`src/rtl/ex_muldiv_unit.sv`:
```
// ex_muldiv_unit: iterative signed/unsigned multiply-divide with fixed WIDTH+3 cycle latency and pipeline stall
module ex_muldiv_unit #(
  parameter int WIDTH = 32,
  parameter int RD_W  = 5
) (
  input  logic             clk_i,
  input  logic             rst_i,
  input  logic             start_i,
  input  logic [1:0]       op_i,
  input  logic [WIDTH-1:0] data1_i,
  input  logic [WIDTH-1:0] data2_i,
  input  logic [RD_W-1:0]  rd_i,
  input  logic             flush_i,
  output logic             stall_o,
  output logic             done_o,
  output logic [WIDTH-1:0] lo_o,
  output logic [WIDTH-1:0] hi_o,
  output logic [RD_W-1:0]  rd_o,
  output logic             div0_o
);
  localparam int CW = $clog2(WIDTH);
  typedef enum logic [1:0] {IDLE, RUN, FIX, DONE} state_t;
  state_t r_state, w_state_n;
  logic [CW-1:0] r_cnt;
  logic [2*WIDTH-1:0] r_acc, w_mstep, w_dstep, w_prod;
  logic [WIDTH-1:0] r_b, r_d1, r_lo, r_hi, w_a_mag, w_b_mag, w_rsub, w_q, w_r, w_fix_lo, w_fix_hi;
  logic [WIDTH:0] w_madd, w_rsh;
  logic [RD_W-1:0] r_rd_c, r_rd;
  logic r_div, r_neg_q, r_neg_r, r_div0;
  logic w_accept, w_a_neg, w_b_neg, w_ge, w_div0;
  assign w_accept = (r_state == IDLE) & start_i & ~flush_i;
  assign w_a_neg  = ~op_i[0] & data1_i[WIDTH-1];
  assign w_b_neg  = ~op_i[0] & data2_i[WIDTH-1];
  assign w_a_mag  = w_a_neg ? -data1_i : data1_i;
  assign w_b_mag  = w_b_neg ? -data2_i : data2_i;
  // Multiply: low half starts as the multiplier and is shifted out while the product fills in from the top
  assign w_madd   = {1'b0, r_acc[2*WIDTH-1:WIDTH]} + (r_acc[0] ? {1'b0, r_b} : '0);
  assign w_mstep  = {w_madd, r_acc[WIDTH-1:1]};
  // Divide: upper half is the partial remainder, lower half shifts dividend out and quotient in
  assign w_rsh    = {r_acc[2*WIDTH-1:WIDTH], r_acc[WIDTH-1]};
  assign w_ge     = w_rsh >= {1'b0, r_b};
  assign w_rsub   = w_rsh[WIDTH-1:0] - r_b;
  assign w_dstep  = {w_ge ? w_rsub : w_rsh[WIDTH-1:0], r_acc[WIDTH-2:0], w_ge};
  assign w_prod   = r_neg_q ? -r_acc : r_acc;
  assign w_q      = r_neg_q ? -r_acc[WIDTH-1:0] : r_acc[WIDTH-1:0];
  assign w_r      = r_neg_r ? -r_acc[2*WIDTH-1:WIDTH] : r_acc[2*WIDTH-1:WIDTH];
  assign w_div0   = r_div & ~|r_b;
  assign w_fix_lo = w_div0 ? '1 : r_div ? w_q : w_prod[WIDTH-1:0];
  assign w_fix_hi = w_div0 ? r_d1 : r_div ? w_r : w_prod[2*WIDTH-1:WIDTH];
  always_comb begin
    w_state_n = r_state;
    unique case (r_state)
      IDLE: w_state_n = w_accept ? RUN : IDLE;
      RUN:  w_state_n = flush_i ? IDLE : (r_cnt == CW'(WIDTH-1)) ? FIX : RUN;
      FIX:  w_state_n = flush_i ? IDLE : DONE;
      DONE: w_state_n = IDLE;
    endcase
  end
  always_ff @(posedge clk_i) begin
    if (rst_i) begin
      r_state <= IDLE;
      r_cnt   <= '0;
      r_lo    <= '0;
      r_hi    <= '0;
      r_rd    <= '0;
      r_div0  <= 1'b0;
    end else begin
      r_state <= w_state_n;
      if (w_accept) begin
        r_acc   <= {{WIDTH{1'b0}}, w_a_mag};
        r_b     <= w_b_mag;
        r_d1    <= data1_i;
        r_rd_c  <= rd_i;
        r_div   <= op_i[1];
        r_neg_q <= w_a_neg ^ w_b_neg;
        r_neg_r <= w_a_neg;
        r_cnt   <= '0;
      end
      if (r_state == RUN) begin
        r_acc <= r_div ? w_dstep : w_mstep;
        r_cnt <= r_cnt + 1'b1;
      end
      if (r_state == FIX && !flush_i) begin
        r_lo   <= w_fix_lo;
        r_hi   <= w_fix_hi;
        r_rd   <= r_rd_c;
        r_div0 <= w_div0;
      end
    end
  end
  assign stall_o = w_accept | (r_state == RUN) | (r_state == FIX);
  assign done_o  = r_state == DONE;
  assign lo_o    = r_lo;
  assign hi_o    = r_hi;
  assign rd_o    = r_rd;
  assign div0_o  = r_div0;
endmodule

```
`config.mk`:
```
export PLATFORM = asap7
export DESIGN_NAME = ex_muldiv_unit
export DESIGN_NICKNAME = d
export VERILOG_FILES = /design/src/rtl/ex_muldiv_unit.sv
export SDC_FILE = /design/constraint.sdc
export NUM_CORES = 1
export LEC_CHECK = 0
export BUFFER_PORTS_ARGS = -buffer_cell BUFx2_ASAP7_75t_R
export CELL_PAD_IN_SITES_DETAIL_PLACEMENT = 0
export CELL_PAD_IN_SITES_GLOBAL_PLACEMENT = 1
export CORE_MARGIN = 0.5
export CORE_UTILIZATION = 44
export CORNER = TC
export DETAILED_ROUTE_END_ITERATION = 10
export GPL_TIMING_DRIVEN = 0
export PLACE_DENSITY = 0.79
export SLEW_MARGIN = 20
export SYNTH_ARGS = -nofsm -noshare
export SYNTH_HDL_FRONTEND = slang
export SYNTH_SLANG_ARGS = --single-unit
```
`constraint.sdc`:
```
# times in ps, capacitances in fF
create_clock -name clk_i -period 649 [get_ports clk_i]
set_clock_uncertainty 5 [all_clocks]
set_input_delay 32.45 -clock clk_i [delete_from_list [all_inputs] [get_ports clk_i]]
set_output_delay 32.45 -clock clk_i [all_outputs]
set_load 2 [all_outputs]
```
==> results of run 1 <==
-- flip-flops by register name (all words and copies together), names as in the netlist, 2 cells and up --
register	cells
hi_o	32
lo_o	32
r_acc	64
r_b	32
r_cnt	5
r_d1	32
r_rd_c	5
r_state	2
rd_o	5
-- routing by layer --
metal / vias up / GRT usage
M2: 12900 / 0.336
M4: 195 / 0.0430
M6: 0 / 0
M1: 8696 / -
M3: 1773 / 0.311
M7: - / 0
M5: 4 / 0.0296
-- cell usage after synthesis (all sizes together) (8+ instances only) --
library cell  count  area, um2
AO31              8       1.87
MAJ              33       4.33
DFFHQN          213       62.1
NAND2            96       8.40
BUF             184       13.5
AND4             40       4.08
OR5              18       2.10
OAI21            26       3.03
OA21            176       18.0
AO22             10       1.31
OA31              8       1.75
OR4              24       2.45
NOR3             10       1.60
XNOR2           223       35.8
OR3              93       8.14
AO21            223       19.5
NOR2             95       8.31
AO222             9       1.57
INV             199       8.73
OR2              86       7.52
AO32             24       2.80
AND5             24       2.80
OA22              9       1.31
XOR2             35       5.61
OA211            79       9.21
AOI211           14       2.45
OAI22            19       2.77
AND2            146       12.8
AOI21            34       3.97
AND3             90       7.87
AO221            52       7.58
-- critical path: cells and delay by family, from the launching register on --
kind                     cells  cell delay, ps
XOR/XNOR                     1              35
flip-flops                   1              62
adder cells (fa/ha/maj)      1              26
AO/OA/AOI/OAI                8             257
AND/OR/NAND/NOR              1              32
buffers and inverters        4             171
-- stage by stage --
step	hold slack [ps]	setup slack, ps	total power, mW	cells	TNS, ps
2_1_floorplan	23.9	7.76	1.81	2314	0
3_3_place_gp	48.8	-108	2.01	2644	-758
3_5_place_dp	49.3	-110	2.02	2644	-773
4_1_cts	0.109	5.13	2.37	2807	0
5_1_grt	0.129	15.8	2.44	2806	0
6_report	2.85	26.6	2.39	2806	0
-- area by class of cell --
class | count | area (um2) | share of cell area
buffer | 181 | 13.4 | 0.0433
clock buffer | 20 | 5.41 | 0.0176
clock inverter | 6 | 0.875 | 0.00284
inverter | 199 | 8.73 | 0.0283
multi-input combinational | 1718 | 192 | 0.622
sequential | 213 | 62.1 | 0.202
tap | 184 | 5.37 | 0.0174
timing repair buffer | 285 | 20.8 | 0.0674
-- how the worst max path moves through the flow --
stage / startpoint / end / slack (ps) / cells past startpoint
6_report: r_acc[0]$_DFFE_PP_ / r_acc[59]$_SDFFCE_PN0P_ / 27 / 15
5_1_grt: r_acc[0]$_DFFE_PP_ / r_acc[59]$_SDFFCE_PN0P_ / 16 / 15
4_1_cts: r_acc[0]$_DFFE_PP_ / r_acc[59]$_SDFFCE_PN0P_ / 5 / 16
3_5_place_dp: r_acc[0]$_DFFE_PP_ / r_acc[59]$_SDFFCE_PN0P_ / -110 / 18
3_3_place_gp: r_acc[0]$_DFFE_PP_ / r_acc[59]$_SDFFCE_PN0P_ / -108 / 18
2_1_floorplan: r_acc[0]$_DFFE_PP_ / r_acc[59]$_SDFFCE_PN0P_ / 8 / 18
-- logic make-up (layout without fill, tap and decap cells) --
logic type                 count (synthesis)  count (layout)  synth area share
AOI/OAI and AO/OA                        703             703             0.288
DFF                                      213             213             0.225
xor gates and xnor gates                 258             258             0.150
and+or+nand+nor                          722             722             0.239
buffers and inverters                    383             691            0.0805
adders and majority gates                 35              35            0.0172
-- report_power, final --
| group | switching [mW] | internal, mW | total [mW] |
|---|---|---|---|
| registers | 0.0657 | 0.500 | 0.566 |
| clock network | 0.161 | 0.182 | 0.342 |
| logic | 0.729 | 0.750 | 1.48 |
-- timing repair --
| item | in CTS | in global routing |
|---|---|---|
| endpoints found under the setup margin | 13 | 1 |
| endpoints found under the hold margin | 74 | 0 |
| resized for setup | 5 | 1 |
| hold buffers | 139 | 0 |
| pin swaps | 0 | 0 |
==> flow_summary.yaml, run 1 <==
clock_tree:
  clkSlewWorstSetupHoldPaths_ps: 17
  clk_latency_ps: 88
  root_buffer: "BUFx8"
  cts_setup_buffers: 0
  cts_tree: "built"
  cts_buffer_depth: 3
  htree_levels: 1
  cts.sinks: 213
  numCtsBuffers: 15
grt:
  grt_overflow: 0
  grt_pass1_wl_mm: 12.3
  grt_pass1_vias: 20800
  grt_max_degree: 23
  track_usage: 0.148
worst_setup_path:
  worstPathCellList: "BUFx4f -> BUFx4f -> BUFx3 -> OR2x2 -> FAx1 -> INVx1 -> AO21x1 -> AO221x1 -> AO31x2 -> AO211x2 -> OA21x2 -> OA211x2 -> OA222x2 -> XNOR2x2 -> AO222x2"
  start_kind: "register"
  worstPathMaxFanout: 28
  cp-end-kind: "register"
  r2r_slack_ps: 27
  crit_type: "register to register"
  regToRegStartpoint: "r_acc[0]$_DFFE_PP_"
  slowest_delay_ps: 62
  cp.required_ps: 722
  r2r_cells: 15
  critPathArrivalTime_ps: 695
  r2r-end: "r_acc[59]$_SDFFCE_PN0P_"
  cpMostUsedCell: "BUFx4f"
  cpMaxStageDelayCell: "DFFHQNx1"
synthesis:
  synth_nets: 2391
  ys_seq_area_frac: 0.225
  syn_inst: 2314
  syn_area_um2: 276
  ys_warn_count: 1
  ys_ff_latch: 213
  postSynth.asyncResetShare: 0
  synth.distinct_cells: 41
  ys.flop_type: "DFFHQNx1"
  syn_avg_cell_area_um2: 0.119
routing:
  viasPerCell: 8.38
  dr.pass1.iters: 5
  totalWireLength_mm: 8.63
  drtIter0Drc: 566
  wl_m4_mm: 1.09
  ant_nets: 0
  wl_per_cell_um: 3.08
  drt-m2-wl_mm: 3.07
  route.m3.wl_mm: 4.23
  drc_errors: 0
  vias: 23500
timing:
  slew_viol_final: 0
  maxSlewHeadroom: 0.649
  worst_slew_pin_slew_ps: 112
  rsz0062_at_grt: "no"
  hold_viol_final: 0
  max_freq_mhz: 1610
  setup_violations: 0
  min_period_over_period: 0.959
  fin_crit_ps: 622
floorplanning:
  ios: 147
  die_x_um: 26.0
  fp.coreArea_um2: 620
  start_util: 0.445
  die_area_um2: 678
  die_h_um: 26.0
  row_count: 92
cells_and_area:
  stdcell_area_um2: 308
  syn2layout_area_growth_pct: 11.7
  drive_above_1_share: 0.503
  antenna_cells: 0
  n_fill_cell: 3237
  final_common_cell: "BUFx2"
  layout.nets: 2690
  final_cell_mix: "462 x BUFx2, 223 x XNOR2x2, 222 x AO21x1"
  final_core_util: 0.497
place:
  port_buffers: 146
  routabilityCongestion: 0.673
  place_hpwl_mm: 6.83
  placedInstanceArea_um2: 292
pwr:
  p_leak_nw: 284
  power_density_nw_per_um2: 7750
  ir_drop_mv: 2.43
hold_path:
  min_to: "r_d1[26]$_DFFE_PP_"
  hp-class: "primary input to register"
  hold_start: "data1_i[26]"
  hold_depth: 4
outcome:
  status: "finished clean"
flow_run:
  cap_viol_max_count: 0
Note: power is estimated with default switching activity, not from simulation.
==> inputs of run 2 (changes only) <==
--- a/config.mk
+++ b/config.mk
@@ -8,7 +8,7 @@
 export BUFFER_PORTS_ARGS = -buffer_cell BUFx2_ASAP7_75t_R
 export CELL_PAD_IN_SITES_DETAIL_PLACEMENT = 0
 export CELL_PAD_IN_SITES_GLOBAL_PLACEMENT = 1
-export CORE_MARGIN = 0.5
+export CORE_MARGIN = 2
 export CORE_UTILIZATION = 44
 export CORNER = TC
 export DETAILED_ROUTE_END_ITERATION = 10
==> run 2 against run 1 <==
Compared with the run above: via count up 1.1%; largest cell class unchanged; worst setup slack improved by 1.9 ps; the run now ends with hold timing unresolved; critical path type unchanged; combinational power about the same.
==> flow_summary.yaml, run 2 (synthesized netlist as in run 1, its figures left out) <==
routing:
  top_layer: "M7"
  drt-m2-wl_mm: 3.26
  drc_errors: 0
  wl_m4_mm: 1.07
  totalWireLength_mm: 8.81
  drtIter0Drc: 544
  ant_nets: 0
  vias: 23800
  viasPerCell: 8.51
  route.m3.wl_mm: 4.16
  wl_per_cell_um: 3.15
  dr.pass1.iters: 4
place:
  routabilityCongestion: 0.680
  place_ws_ps: -106
  port_buffers: 146
  place_hpwl_mm: 7.06
hold_path:
  hold_start: "data1_i[18]"
  hp-class: "primary input to register"
floorplanning:
  fp.coreArea_um2: 620
  ios: 147
  start_util: 0.445
  row_count: 92
  die_x_um: 29.0
  die_h_um: 29.0
  die_area_um2: 843
flow_run:
  cap_viol_max_count: 0
pwr:
  internal-power_mw: 1.43
  p_sw_mw: 0.952
  pwr-share-comb: 0.622
  p_leak_nw: 283
  p_total_mw: 2.38
  power_density_nw_per_um2: 7750
  seqPwrFrac: 0.238
  ir_drop_mv: 2.64
  sw_frac_of_total: 0.400
  clkPwrFrac: 0.140
clock_tree:
  cts.sinks: 213
  clkSlewWorstSetupHoldPaths_ps: 24
  numCtsBuffers: 15
  cts_buffer_depth: 3
  cts_setup_buffers: 0
  root_buffer: "BUFx8"
  htree_levels: 1
  clk_latency_ps: 88
  cts_tree: "built"
grt:
  grt_max_degree: 25
  grt_pass1_wl_mm: 12.6
  track_usage: 0.121
  grt_pass1_vias: 20700
  grt_overflow: 0
worst_setup_path:
  critPathArrivalTime_ps: 694
  regToRegStartpoint: "r_acc[0]$_DFFE_PP_"
  crit_type: "register to register"
  cp-end-kind: "register"
  worstPathCellList: "BUFx4f -> BUFx4f -> BUFx3 -> OR2x2 -> FAx1 -> INVx1 -> AO21x1 -> AO221x1 -> AO31x2 -> AO211x2 -> OA21x2 -> OA211x2 -> OA222x2 -> XNOR2x2 -> AO222x2"
  crit_path_start: "r_acc[0]$_DFFE_PP_"
  cpMaxStageDelayCell: "DFFHQNx1"
  cpMostUsedCell: "BUFx4f"
  worstPathMaxFanout: 28
  slowest_delay_ps: 62
  crit_end: "r_acc[59]$_SDFFCE_PN0P_"
  r2r_cells: 15
  start_kind: "register"
  r2r-end: "r_acc[59]$_SDFFCE_PN0P_"
  r2r_slack_ps: 28
  cp.required_ps: 723
timing:
  tns_ps: 0
  maxSlewHeadroom: 0.644
  rsz0062_at_grt: "no"
  max_freq_mhz: 1610
  fin_crit_ps: 621
  setup_violations: 0
  hold_viol_final: 1
  worst_slew_pin_slew_ps: 114
  hold_ws_ps: -1.41
  min_period_over_period: 0.956
  final.setup.worst_slack_ps: 28.5
  slew_viol_final: 0
cells_and_area:
  multi_input_area_um2: 192
  final_cell_mix: "449 x BUFx2, 223 x XNOR2x2, 222 x AO21x1"
  layout.nets: 2677
  drive_above_1_share: 0.500
  syn2layout_area_growth_pct: 11.2
  largest_register_ffs: 64
  n_fill_cell: 3285
  seqCellArea_um2: 62.1
  final_common_cell: "BUFx2"
  regMostFlops: "r_acc"
  antenna_cells: 0
outcome:
  failed_checks: "hold timing"
  status: "finished with violations"
[run 2: area by class of cell]
type,count,share of cell area
well taps,184,0.0175
clock buffers,20,0.0173
inverters,199,0.0285
clock inverters,6,0.00200
multi-input cells,1718,0.624
repair buffers,272,0.0646
flip-flops and latches,213,0.202
plain buffers,181,0.0435
[run 2: worst min path at each step]
stage | end | slack, ps | depth (start not counted)
final | r_d1[18]$_DFFE_PP_ | -1 | 4
after global routing | r_d1[4]$_DFFE_PP_ | 0.5 | 4
after CTS | r_b[29]$_DFFE_PP_ | 0.09 | 5
after detailed placement | r_state[1]$_SDFF_PP0_ | 50 | 2
after global placement | r_state[1]$_SDFF_PP0_ | 50 | 2
after floorplan | r_state[1]$_SDFF_PP0_ | 24 | 1
[run 2: per-stage QoR]
stage                      util  std cells  instance area, um2
final                     0.495       2793                 307
after global routing      0.495       2793                 307
after CTS                 0.495       2794                 307
after detailed placement  0.471       2644                 292
after global placement    0.471       2644                 292
after floorplan               -       2314                 276
[run 2: power by group through the flow]
stage	clock network, mW	logic [mW]	registers, mW
floorplan	0	1.24	0.566
global placement	0	1.43	0.578
detailed placement	0	1.44	0.578
CTS	0.334	1.46	0.566
global route	0.346	1.52	0.570
finish	0.333	1.48	0.566
[run 2: routing by layer]
metal / track usage / vias up
M1: - / 8670
M2: 0.278 / 13100
M3: 0.247 / 1821
M4: 0.0341 / 194
M5: 0.0247 / 14
M6: 0.0000729 / 6
M7: 0.00327 / -
[run 2: repair_timing]
| action | in CTS | in global routing |
|---|---|---|
| setup endpoints to repair | 13 | 1 |
| hold buffers | 126 | 0 |
| hold endpoints to repair | 76 | 0 |
| pin swaps | 0 | 0 |
| gates resized for setup | 5 | 1 |
[run 2: critical path: cells and delay by family, from the launching register on]
family / cells / cell delay, ps
AO/OA/AOI/OAI: 8 / 255
buffers and inverters: 4 / 170
flip-flops: 1 / 62
XOR/XNOR: 1 / 35
AND/OR/NAND/NOR: 1 / 33
adder cells (fa/ha/maj): 1 / 27
==> inputs of run 3 (changes only) <==
--- a/config.mk
+++ b/config.mk
@@ -12,7 +12,6 @@
 export CORE_UTILIZATION = 44
 export CORNER = TC
 export DETAILED_ROUTE_END_ITERATION = 10
-export GPL_TIMING_DRIVEN = 0
 export PLACE_DENSITY = 0.79
 export SLEW_MARGIN = 20
 export SYNTH_ARGS = -nofsm -noshare
==> run 3 against run 2 <==
Compared with the run above: the run now ends clean; clock power about the same; first-iteration DRC count increased by 22%; non-clock buffer count decreased by 129; via count decreased by 4.4%; combinational power decreased by 7%; critical endpoint unchanged; highest routed layer is now M6.
==> flow_summary.yaml, run 3 (synthesized netlist as in run 1, its figures left out) <==
cells_and_area:
  antenna_cells: 0
  seqCellArea_um2: 62.2
  n_fill_cell: 3176
  drive_above_1_share: 0.476
  final_common_cell: "BUFx2"
  final_cell_mix: "277 x BUFx2, 223 x XNOR2x2, 222 x AO21x1"
  layout.nets: 2548
  final_core_util: 0.481
  regMostFlops: "r_acc"
  multi_input_area_um2: 192
  largest_register_ffs: 64
  syn2layout_area_growth_pct: 8.12
outcome:
  status: "finished clean"
grt:
  busiest_layer: "M2"
  gr-usage-m2: 0.257
  use_m4: 0.0258
  grt_use_m3: 0.226
  grt_overflow: 0
  grt_max_degree: 66
  grt_pass1_vias: 19800
  grt_pass1_wl_mm: 11.6
  track_usage: 0.108
worst_setup_path:
  critPathArrivalTime_ps: 631
  cp-end-kind: "register"
  crit_type: "register to register"
  worstPathMaxFanout: 18
  r2r_cells: 10
  r2r_slack_ps: 91
  r2r-end: "r_acc[59]$_SDFFCE_PN0P_"
  start_kind: "register"
  cp.required_ps: 722
  regToRegStartpoint: "r_acc[36]$_SDFFCE_PN0P_"
clock_tree:
  ctsResizeCount: 0
  hold_buffers: 130
  cts.sinks: 213
  cts_buffer_depth: 3
  clkSlewWorstSetupHoldPaths_ps: 18
  numCtsBuffers: 15
  cts_setup_buffers: 0
  root_buffer: "BUFx8"
  cts_tree: "built"
  clk_latency_ps: 88
  htree_levels: 1
routing:
  ant_nets: 0
  viasPerCell: 8.53
  vias: 22700
  dr.pass1.iters: 4
  totalWireLength_mm: 7.95
  wl_per_cell_um: 2.98
  drtIter0Drc: 663
  drc_errors: 0
timing:
  fin_crit_ps: 558
  tns_ps: 0
  hold_viol_final: 0
  min_period_over_period: 0.860
  max_freq_mhz: 1790
  maxSlewHeadroom: 0.284
  setup_violations: 0
  hold_ws_ps: 4.31
  worst_slew_pin_slew_ps: 229
  slew_viol_final: 0
  rsz0062_at_grt: "no"
pwr:
  ir_drop_mv: 2.52
  p_leak_nw: 273
  power_density_nw_per_um2: 7850
place:
  routabilityCongestion: 0.634
  port_buffers: 146
  place_hpwl_mm: 5.93
hold_path:
  min_to: "r_d1[3]$_DFFE_PP_"
  hp-class: "primary input to register"
  hold_start: "data1_i[3]"
  hold_depth: 4
floorplanning:
  die_h_um: 29.0
  die_area_um2: 843
  die_x_um: 29.0
  start_util: 0.445
  row_count: 92
  ios: 147
  fp.coreArea_um2: 620
flow_run:
  cap_viol_max_count: 0
-- run 3: report_power, final --
group / total, mW / internal (mW) / switching (mW) / leakage, nW
registers: 0.638 / 0.501 / 0.137 / 48.0
logic: 1.37 / 0.730 / 0.637 / 216
clock network: 0.336 / 0.177 / 0.158 / 9.01
-- run 3: how the worst max path moves through the flow --
stage | startpoint | to | slack [ps] | depth (start not counted)
floorplan | r_acc[0]$_DFFE_PP_ | r_acc[59]$_SDFFCE_PN0P_ | 8 | 18
CTS | r_acc[36]$_SDFFCE_PN0P_ | r_acc[59]$_SDFFCE_PN0P_ | 97 | 10
global route | r_acc[36]$_SDFFCE_PN0P_ | r_acc[59]$_SDFFCE_PN0P_ | 76 | 10
finish | r_acc[36]$_SDFFCE_PN0P_ | r_acc[59]$_SDFFCE_PN0P_ | 91 | 10
global placement | r_acc[36]$_SDFFCE_PN0P_ | r_acc[59]$_SDFFCE_PN0P_ | 109 | 10
detailed placement | r_acc[36]$_SDFFCE_PN0P_ | r_acc[59]$_SDFFCE_PN0P_ | 102 | 10
-- run 3: worst max-delay path: stages (launching register included) --
cell and delay [ps]:
DFFHQNx1 99, INVx1 45, AO22x1 37, AO32x1 31, AO21x1 38, AO21x1 42
AO32x1 65, OR2x2 61, OA211x2 55, XNOR2x2 27, AO222x2 39
-- run 3: cell type report --
class	count	area share
multi-input combinational	1718	0.642
sequential	213	0.208
timing repair buffer	324	0.0821
inverter	199	0.0294
tap	184	0.0180
clock buffer	20	0.0178
clock inverter	5	0.00200
-- run 3: through the flow --
step | power, mW | cells | cell area, um2 | worst slack [ps]
2_1_floorplan | 1.81 | 2314 | 276 | 7.76
3_3_place_gp | 1.97 | 2508 | 283 | 109
3_5_place_dp | 1.98 | 2508 | 283 | 102
4_1_cts | 2.32 | 2663 | 298 | 96.8
5_1_grt | 2.40 | 2663 | 298 | 76.3
6_report | 2.34 | 2663 | 298 | 90.5
-- run 3: routing by layer --
layer / routed length (um) / share of wire / vias up
M1: - / - / 8411
M4: 934 / 0.12 / 148
M5: 173 / 0.022 / 2
M3: 3860 / 0.49 / 1618
M7: 0 / 0 / -
M6: 5 / 0.00063 / 0
M2: 2970 / 0.37 / 12500
